File: src/rtl/sweep_pkg.sv
// Shared types and default sizes for the breadboard sweeper.
package sweep_pkg;

  localparam int DEF_N_IN        = 4;
  localparam int DEF_N_OUT       = 10;
  localparam int DEF_SETTLE      = 3;
  localparam int DEF_TABLE_DEPTH = 2 ** DEF_N_IN;

  typedef enum logic [1:0] {
    S_IDLE    = 2'd0,
    S_SETTLE  = 2'd1,
    S_CAPTURE = 2'd2,
    S_DONE    = 2'd3
  } sweep_state_e;

endpackage

File: src/rtl/sweep_table.sv
// Response table: one write port, one registered read port, async clear.
// A same-cycle read and write to one entry returns the old contents.
module sweep_table #(
  parameter int ADDR_W = 4,
  parameter int DATA_W = 10
) (
  input  logic              clk,
  input  logic              rst,
  input  logic              we,
  input  logic [ADDR_W-1:0] waddr,
  input  logic [DATA_W-1:0] wdata,
  input  logic [ADDR_W-1:0] rd_addr,
  output logic [DATA_W-1:0] rd_data
);

  localparam int DEPTH = 2 ** ADDR_W;

  logic [DATA_W-1:0] mem [DEPTH];

  always_ff @(posedge clk or posedge rst) begin
    if (rst) begin
      for (int i = 0; i < DEPTH; i++) begin
        mem[i] <= '0;
      end
      rd_data <= '0;
    end else begin
      if (we) begin
        mem[waddr] <= wdata;
      end
      rd_data <= mem[rd_addr];
    end
  end

endmodule

File: src/rtl/breadboard_sweeper.sv
// On-chip exhaustive sweep of a combinational block: drive each input vector,
// settle, capture. Optional macro SWEEP_SIGNATURE_EN adds a rotate-XOR signature.
//
// Handshake: start is a level sampled only in S_IDLE (no queuing); busy is high
// in S_SETTLE/S_CAPTURE; done is a one-cycle pulse in S_DONE right after busy.
module breadboard_sweeper
  import sweep_pkg::*;
#(
  parameter int N_IN   = DEF_N_IN,
  parameter int N_OUT  = DEF_N_OUT,
  parameter int SETTLE = DEF_SETTLE
) (
  input  logic              clk,
  input  logic              rst,
  input  logic              start,
  output logic [N_IN-1:0]   stim,
  input  logic [N_OUT-1:0]  resp,
  output logic              busy,
  output logic              done,
  input  logic [N_IN-1:0]   rd_addr,
  output sweep_state_e      state_dbg,
  output logic [N_OUT-1:0]  rd_data
`ifdef SWEEP_SIGNATURE_EN
  ,
  output logic [N_OUT-1:0]  sig
`endif
);

  localparam int CNT_W = (SETTLE > 1) ? $clog2(SETTLE) : 1;
  localparam logic [CNT_W-1:0] CNT_LOAD = CNT_W'(SETTLE - 1);
  localparam logic [CNT_W-1:0] CNT_ONE  = CNT_W'(1);
  localparam logic [N_IN-1:0]  IDX_ONE  = N_IN'(1);
  localparam logic [N_IN-1:0]  IDX_LAST = N_IN'((2 ** N_IN) - 1);

  sweep_state_e     state;
  sweep_state_e     state_next;
  logic [N_IN-1:0]  idx;
  logic [CNT_W-1:0] cnt;
  logic             table_we;

  // State register
  always_ff @(posedge clk or posedge rst) begin
    if (rst) begin
      state <= S_IDLE;
    end else begin
      state <= state_next;
    end
  end

  // Next-state logic
  always_comb begin
    state_next = state;
    case (state)
      S_IDLE:    if (start) state_next = S_SETTLE;
      S_SETTLE:  if (cnt == '0) state_next = S_CAPTURE;
      S_CAPTURE: state_next = (idx == IDX_LAST) ? S_DONE : S_SETTLE;
      S_DONE:    state_next = S_IDLE;
      default:   state_next = S_IDLE;
    endcase
  end

  // FSM outputs
  always_comb begin
    busy      = (state == S_SETTLE) || (state == S_CAPTURE);
    done      = (state == S_DONE);
    table_we  = (state == S_CAPTURE);
    state_dbg = state;
  end

  // Vector index, settle counter and driven stimulus; stim only moves when a
  // new vector begins, so it is stable for all SETTLE+1 cycles of a vector.
  always_ff @(posedge clk or posedge rst) begin
    if (rst) begin
      idx  <= '0;
      cnt  <= '0;
      stim <= '0;
    end else begin
      case (state)
        S_IDLE: begin
          stim <= '0;
          if (start) begin
            idx <= '0;
            cnt <= CNT_LOAD;
          end
        end
        S_SETTLE: begin
          if (cnt != '0) cnt <= cnt - CNT_ONE;
        end
        S_CAPTURE: begin
          if (idx != IDX_LAST) begin
            idx  <= idx + IDX_ONE;
            stim <= idx + IDX_ONE;
            cnt  <= CNT_LOAD;
          end
        end
        S_DONE: begin
          idx  <= '0;
          stim <= '0;
        end
        default: begin
          stim <= '0;
        end
      endcase
    end
  end

`ifdef SWEEP_SIGNATURE_EN
  always_ff @(posedge clk or posedge rst) begin
    if (rst) begin
      sig <= '0;
    end else if ((state == S_IDLE) && start) begin
      sig <= '0;
    end else if (state == S_CAPTURE) begin
      sig <= {sig[N_OUT-2:0], sig[N_OUT-1]} ^ resp;
    end
  end
`endif

  sweep_table #(
    .ADDR_W (N_IN),
    .DATA_W (N_OUT)
  ) u_table (
    .clk     (clk),
    .rst     (rst),
    .we      (table_we),
    .waddr   (idx),
    .wdata   (resp),
    .rd_addr (rd_addr),
    .rd_data (rd_data)
  );

endmodule

File: config.mk
export PLATFORM = ihp-sg13g2
export DESIGN_NAME = breadboard_sweeper
export DESIGN_NICKNAME = d
export VERILOG_FILES = /design/src/rtl/sweep_pkg.sv /design/src/rtl/sweep_table.sv /design/src/rtl/breadboard_sweeper.sv
export SDC_FILE = /design/constraint.sdc
export NUM_CORES = 1
export LEC_CHECK = 0
export BUFFER_PORTS_ARGS = -buffer_cell sg13g2_buf_2
export CORE_AREA = 18 18 265 268
export CTS_BUF_LIST = sg13g2_buf_16
export DETAILED_ROUTE_END_ITERATION = 6
export DIE_AREA = 0 0 283 286
export GPL_ROUTABILITY_DRIVEN = 0
export GPL_TIMING_DRIVEN = 0
export SLEW_MARGIN = 20
export SYNTH_ARGS = -nofsm -noshare
export SYNTH_HDL_FRONTEND = slang
export SYNTH_SLANG_ARGS = --single-unit
File: constraint.sdc
create_clock -name clk -period 5.1 [get_ports clk]
set_input_delay 0.765 -clock clk [delete_from_list [all_inputs] [get_ports clk]]
set_output_delay 0.765 -clock clk [all_outputs]
set_load 0.01 [all_outputs]
==> out/qor.csv, run 1 <==
metric,value,unit
cp-end-kind,asynchronous set/reset pin,
start_kind,input port,
r2r-start,idx[1],
groute.layer.metal2.usage,0.125,
post-cts-setup-buffer-count,0,
drtIter0Drc,257,
wl_metal2,16300,um
peakVddDrop,0.00292,V
max_cap_violations,0,
vias_per_cell,7.16,
synth_fp_nets,562,
initial_utilization,0.248,
grt_pass1_vias,5533,
yosys_warnings,1,
violations,max-fanout violations,
grt_util_all_layers,0.0515,
die_y,286,um
p_leak,2810,nW
setup_viol,0,
power_density,249,nW/um2
yosysSeqAreaShare,0.593,
cts_sinks,182,
avgRoutedWirePerCell,44.4,um
antenna_left,0,
cp.required,5.20,ns
final_common_cell,dfrbpq_1,
use_metal4,0.00102,
reg2reg_to,u_table.mem[89],
clockRootBuffer,buf_16,
cp_top_family,buffers and inverters,
antenna_cells,0,
syn-cell-area,15000,um2
final_cell_mix,"182 x dfrbpq_1, 161 x mux2_1, 103 x buf_1",
cts_hold_buf,0,
min_from,stim[2],
fmax,534,MHz
route.detailed.drc,0,
ios,35,
totalWireLength,31200,um
grt_antenna_before_repair,0,
drive_gt1_frac,0.155,
port_buffers,22,
finalSetupTns,0,ns
drv_fanout,1,
cts_tree,built,
tap_cells,0,
fin_crit,1.87,ns
grt_max_degree,17,
cp_max_fo,8,
worstMarginPinSlew,0.571,ns
ys_ff_latch,182,
die-area,80900,um2
grt_setup_unrepaired,false,
ff2ff_setup_slack,3.58,ns
clk_pin_slew,0.02,ns
crit_buf_inv,8,
dr.pass1.iters,4,
reg2regPathDepth,7,
cts_buffer_depth,3,
core,60600,um2
slew_headroom,0.772,
cpPeakStageDelay,0.25,ns
synthCells,545,
maxSlewViolCount,0,
syn_area_per_cell,27.6,um2
period_share,0.367,
crit_chain,buf_2 > inv_1 > buf_1 > buf_1 > buf_1 > buf_1 > buf_1 > buf_1,
grt_pass1_wl,45100,um
row_count,65,
grtUsagemetal3,0.0840,
crit_arrival,1.98,ns
critical_path_class,input port to asynchronous set/reset pin,
cts_buffers,49,
metal3_length,14100,um
dp_hpwl,23100,um
grt_overflow,0,
busiest_layer,Metal2,
vias,5024,
clk_latency,0.29,ns
nNetsFinal,711,
synthDistinctLibCells,31,
hold_violations,0,
fp.dieW,283,um
min_path_cells,1,
crit_slowest_cell,buf_1,
ctsResizeCount,0,
area_delta_synth_final,20.1,%
hold_path_class,flop to flop,
htreeDepth,5,
power,4.51,mW
wl_metal4,684,um
skew,0.00432,ns
hold_end,stim[2],
cp_common_cell,buf_1,
status,"complete, but fails checks",
cp.depth,8,
## worst reg2reg max path, stage delays in order, from the launching register on
cell and delay [ns]:
dfrbpq_1 0.18, buf_8 0.07, buf_1 0.16, nand2_1 0.10
nor3_1 0.11, buf_2 0.16, buf_1 0.37, mux2_1 0.25
## metrics by stage
step                      utilization  instance area, um2  std cells  worst slack, ns  hold WS (ns)
after floorplan                     -               15000        545             1.04         0.296
after global placement          0.251               15200        567           -0.332         0.294
after detailed placement        0.260               15800        643             2.89         0.296
after CTS                       0.298               18100        702             3.20         0.311
after global routing            0.298               18100        702             3.11         0.317
final                           0.298               18100        702             3.23         0.306
## metal layers
metal,vias up,part of all wire
Metal1,2485,-
Metal2,2438,0.52
Metal3,97,0.45
Metal4,4,0.022
Metal5,-,0.0019
## final cells by class
type	count	area [um2]
multi-input combinational	304	5440
clock buffer	49	2220
buffer	56	666
clock inverter	10	54.4
fill	3834	42600
timing repair buffer	98	751
inverter	3	16.3
sequential	182	8920
## registers in the layout (all words and copies together), names as in the netlist
| name | cells |
|---|---|
| state_dbg | 2 |
| stim | 4 |
| idx | 4 |
| u_table.rd_data | 10 |
| u_table.mem | 160 |
| cnt | 2 |
## cells in the mapped netlist
library cell	count	area, um2
xor2_1	2	29.0
and2_2	1	10.9
a22oi_1	21	228
nand3_1	1	9.07
xnor2_1	1	14.5
nor2b_2	1	12.7
buf_1	27	196
buf_4	14	203
a21o_1	6	76.2
nor2_2	1	10.9
buf_8	9	212
nor3_1	3	27.2
or2_1	1	9.07
nand2_2	4	43.5
nand3b_1	1	12.7
nand4_1	2	21.8
inv_1	3	16.3
nand2_1	22	160
nand2b_2	1	14.5
dfrbpq_1	182	8920
and2_1	3	27.2
nor2b_1	7	63.5
nand2b_1	7	63.5
mux4_1	40	1520
nor3_2	1	16.3
mux2_1	161	2920
nor2_1	10	72.6
o21ai_1	3	27.2
buf_2	6	54.4
a21oi_1	2	18.1
or3_1	2	25.4
## logic make-up (layout without fill, tap and decap cells)
logic type / count (synthesis) / after routing / synth area share
multiplexers: 201 / 201 / 0.296
flip-flops: 182 / 182 / 0.593
AND/OR/NAND/NOR: 68 / 68 / 0.0399
buffers and inverters: 59 / 216 / 0.0454
AO/OA/AOI/OAI: 32 / 32 / 0.0232
XOR/XNOR: 3 / 3 / 0.00290
## worst max path at each step
stage,start,endpoint,slack (ns)
after floorplan,rst,cnt[0],1.04
after global placement,rst,u_table.mem[107],-0.33
after detailed placement,rst,u_table.mem[34],2.89
after CTS,rst,u_table.mem[34],3.20
after global routing,rst,u_table.mem[24],3.11
final,rst,u_table.mem[24],3.23
## power breakdown
group	switching, mW	total, mW	internal [mW]
Clock	0.534	1.93	1.40
Sequential	0.0619	2.20	2.14
Combinational	0.166	0.375	0.209
Total	0.761	4.51	3.74
Note: power is estimated with default switching activity, not from simulation.
==> run 2, diff against run 1 <==
- clock period: 5.1 -> 1.73 ns (I/O delays scaled with it)
==> run 2 against run 1 <==
  * Hold slack worse by 0.050 ns
  * Clock power rose to 3.0 times the previous value
  * The flow still finishes with violations (max-fanout violations)
  * Final cell count down 0.14%
  * Highest routed layer is now Metal4
  * Clock skew about the same
  * Critical path depth down 1
  * Count of clock-buffer cells in the layout unchanged
  * Routed wire length up 0.24%
  * Non-clock buffer count down 1
  * Flip-flop and latch count unchanged
==> out/qor.csv, run 2 (synthesis results as in run 1) <==
metric,value,unit
multi_input_area,5440,um2
fin_crit,1.54,ns
final_cell_count_no_fill,701,
largest-register,u_table.mem,
period_share,0.888,
area_delta_synth_final,20.1,%
fin_util,0.298,
drive_gt1_frac,0.157,
fin_area,18100,um2
tap_cells,0,
hold_violations,0,
setup_viol,0,
power_density,737,nW/um2
antenna_left,0,
nNetsFinal,710,
fp.dieW,283,um
peakVddDrop,0.0217,V
route.detailed.drc,0,
die_y,286,um
drv_fanout,1,
grt_antenna_before_repair,0,
ctsResizeCount,0,
cts_buffers,49,
cts_hold_buf,0,
htreeDepth,5,
skew,0.00473,ns
cts_buffer_depth,3,
avgRoutedWirePerCell,44.6,um
grt_pass1_vias,5628,
violations,max-fanout violations,
start_kind,flop,
reg.largest.list,"u_table.mem: 160 flops, u_table.rd_data: 10 flops",
core,60600,um2
metal3_length,14600,um
antenna_cells,0,
placed_cells,642,
final_cell_mix,"182 x dfrbpq_1, 161 x mux2_1, 102 x buf_1",
worstMarginPinSlew,0.586,ns
maxSlewViolCount,0,
pre_cts_ws,0.0673,ns
drtIter0Drc,209,
cts_sinks,182,
clockRootBuffer,buf_16,
dr.pass1.iters,4,
cp.required,1.89,ns
cp-end-kind,flop,
cts_tree,built,
register_area,8920,um2
initial_utilization,0.248,
max_cap_violations,0,
p_leak,2810,nW
final_common_cell,dfrbpq_1,
grt_overflow,0,
grt_max_degree,17,
vias,5000,
setup_ws,0.194,ns
largest_reg_flops,160,
vias_per_cell,7.13,
critical_path_class,flop to flop,
top_layer_used,Metal4,
wl_metal4,374,um
dp_hpwl,22700,um
finalSetupTns,0,ns
grt_util_all_layers,0.0519,
slew_headroom,0.766,
fillers,3826,
totalWireLength,31300,um
place_area,15800,um2
crit_arrival,1.70,ns
clk_latency,0.29,ns
status,"complete, but fails checks",
post-cts-setup-buffer-count,0,
fmax,651,MHz
cp_max_fo,8,
ios,35,
clk_pin_slew,0.02,ns
grt_setup_unrepaired,false,
row_count,65,
port_buffers,22,
grt_pass1_wl,45600,um
hold_path_class,input port to flop,
wl_metal2,16300,um
die-area,80900,um2
[run 2: cell types whose count changed in the layout (fill, tap and decap cells not counted), sizes merged]
cell	previous run	this run
buf	203	202
[run 2: per-layer routing]
layer / vias up / global-route usage
Metal2: 2452 / 0.123
Metal1: 2489 / -
Metal5: - / 0
Metal4: 0 / 0.000484
Metal3: 59 / 0.0878
[run 2: area by class of cell]
class                           instances  share of cell area
Sequential cell                       182               0.494
Multi-Input combinational cell        304               0.301
Clock buffer                           49               0.123
Timing Repair Buffer                   97              0.0412
Buffer                                 56              0.0369
Clock inverter                         10             0.00301
Inverter                                3             0.00121
[run 2: final timing paths]
kind	startpoint	to	slack, ns	cells past startpoint
worst max-delay path	state_dbg[0]	u_table.mem[59]	0.19	7
worst min-delay path	start	state_dbg[0]	0.26	3
worst max register to register	state_dbg[0]	u_table.mem[59]	0.19	7
worst min register to register	stim[2]	stim[2]	0.30	1
max in group asynchronous	rst	u_table.mem[31]	0.36	7
min in group asynchronous	rst	u_table.mem[91]	0.55	4
[run 2: per-stage QoR]
stage	hold WS, ns	total power [mW]
global placement	0.294	7.55
detailed placement	0.298	7.62
CTS	0.226	13.3
finish	0.257	13.3
floorplan	0.296	7.27
global route	0.243	13.6
[run 2: worst max-delay path, cell delays in order (launching register included)]
cell and delay (ns):
dfrbpq_1 0.22, buf_4 0.10, buf_1 0.13, or3_1 0.19, nor2_1 0.07, buf_4 0.13
buf_1 0.33, mux2_1 0.24
[run 2: power breakdown]
| group | switching [mW] | internal [mW] |
|---|---|---|
| registers | 0.189 | 6.30 |
| logic | 0.494 | 0.616 |
| clock network | 1.60 | 4.12 |
==> run 3, diff against run 2 <==
- CORE_AREA: 18 18 265 268 -> 20 20 267 270
- CTS_CLUSTER_SIZE: unset -> 6
- DIE_AREA: 0 0 283 286 -> 0 0 287 290
==> run 3 against run 2 <==
  * The flow still finishes with violations (max-fanout violations)
  * Worst setup slack better by 0.028 ns
  * Combinational power about the same
  * Critical path depth unchanged
  * Non-clock buffer count down 3
  * Fmax up 1.8%
  * First-iteration DRC count up 2.9%
  * Sequential share of layout area up 0.060 points
  * Count of clock-buffer cells in the layout unchanged
==> out/qor.csv, run 3 (synthesis results as in run 1) <==
metric,value,unit
start_kind,flop,
avgRoutedWirePerCell,44.1,um
fp.dieW,287,um
cts_sinks,182,
max_cap_violations,0,
grt_overflow,0,
tap_cells,0,
area_delta_synth_final,20.0,%
status,"complete, but fails checks",
grt_antenna_before_repair,0,
final_common_cell,dfrbpq_1,
drv_fanout,1,
die_y,290,um
min_from,resp[1],
core,60600,um2
route.detailed.drc,0,
reg.largest.list,"u_table.mem: 160 flops, u_table.rd_data: 10 flops",
vias,4898,
crit_slowest_cell,buf_1,
power_density,735,nW/um2
vias_per_cell,7.02,
grt_max_degree,17,
p_clk_frac,0.428,
cts_tree,built,
drtIter0Drc,215,
drive_gt1_frac,0.158,
slew_headroom,0.775,
clk_latency,0.30,ns
cp.required,1.89,ns
fillers,3812,
holdWs,0.240,ns
switching_power,2.24,mW
fin_crit,1.51,ns
port_buffers,22,
p_leak,2820,nW
fin_util,0.298,
maxSlewViolCount,0,
p_int,11.0,mW
r2r-start,idx[1],
violations,max-fanout violations,
dr.pass1.iters,4,
worstMarginPinSlew,0.564,ns
period_share,0.872,
row_count,65,
grt_setup_unrepaired,false,
skew,0.0171,ns
critPathLaunch,idx[1],
clockRootBuffer,buf_16,
cp_common_cell,buf_1,
htreeDepth,5,
antenna_left,0,
clk_pin_slew,0.02,ns
initial_utilization,0.248,
hold_path_class,input port to flop,
dp_hpwl,22400,um
final_cell_mix,"182 x dfrbpq_1, 161 x mux2_1, 99 x buf_1",
crit_chain,buf_8 > buf_1 > nand2_1 > nor3_1 > buf_2 > buf_1 > mux2_1,
placed_cells,639,
multi_input_area,5440,um2
antenna_cells,0,
switching_share,0.169,
register_area,8920,um2
final_cell_count_no_fill,698,
p_comb_frac,0.083,
largest_reg_flops,160,
grt_pass1_wl,45100,um
crit_arrival,1.67,ns
peakVddDrop,0.0127,V
cts_buffers,49,
grt_pass1_vias,5450,
post-cts-setup-buffer-count,0,
cts_hold_buf,0,
ctsResizeCount,0,
cp-end-kind,flop,
critical_path_class,flop to flop,
ios,35,
die-area,83200,um2
hold_violations,0,
nNetsFinal,707,
totalWireLength,30800,um
cp_max_fo,8,
setup_viol,0,
fmax,663,MHz
grt_util_all_layers,0.0501,
cpPeakStageDelay,0.35,ns
pwr-share-seq,0.489,
largest-register,u_table.mem,
cts_buffer_depth,3,
[run 3: area by class of cell]
| type | count | area share |
|---|---|---|
| inverter | 3 | 0.00121 |
| clock inverter | 10 | 0.00302 |
| buffer | 56 | 0.0369 |
| timing repair buffer | 94 | 0.0400 |
| sequential | 182 | 0.494 |
| multi-input combinational | 304 | 0.301 |
| clock buffer | 49 | 0.123 |
[run 3: path summary, 6_finish.rpt]
kind	to	slack, ns	cells after the start
worst max-delay path	u_table.mem[89]	0.22	7
worst min-delay path	u_table.mem[91]	0.24	2
worst max register to register	u_table.mem[89]	0.22	7
worst min register to register	stim[3]	0.31	2
max in group asynchronous	u_table.mem[67]	0.57	6
min in group asynchronous	u_table.mem[94]	0.52	4
[run 3: per-stage QoR]
| step | area, um2 | setup TNS (ns) | setup WS (ns) | power [mW] |
|---|---|---|---|---|
| final | 18000 | 0 | 0.222 | 13.3 |
| after global routing | 18000 | 0 | 0.114 | 13.6 |
| after CTS | 18000 | 0 | 0.194 | 13.3 |
| after detailed placement | 15800 | 0 | 0.0781 | 7.62 |
| after global placement | 15200 | -1.26 | -0.0290 | 7.55 |
| after floorplan | 15000 | 0 | 0.466 | 7.27 |
[run 3: layer usage]
| layer | track usage | routed length [um] | vias up |
|---|---|---|---|
| Metal5 | 0 | 0 | - |
| Metal2 | 0.119 | 15600 | 2342 |
| Metal1 | - | - | 2477 |
| Metal4 | 0.000919 | 1100 | 0 |
| Metal3 | 0.0832 | 14100 | 79 |
[run 3: power by group through the flow]
| stage | clock (mW) | sequential [mW] | combinational (mW) |
|---|---|---|---|
| after floorplan | 0 | 6.47 | 0.794 |
| after global placement | 0 | 6.52 | 1.03 |
| after detailed placement | 0 | 6.52 | 1.11 |
| after CTS | 5.71 | 6.49 | 1.12 |
| after global routing | 5.91 | 6.52 | 1.21 |
| final | 5.68 | 6.48 | 1.10 |
[run 3: worst max-delay path: cells and delay by family, from the launching register on]
family | cells | cell delay [ns]
muxes | 1 | 0.25
buffers and inverters | 4 | 0.74
and+or+nand+nor | 2 | 0.22
DFF | 1 | 0.18
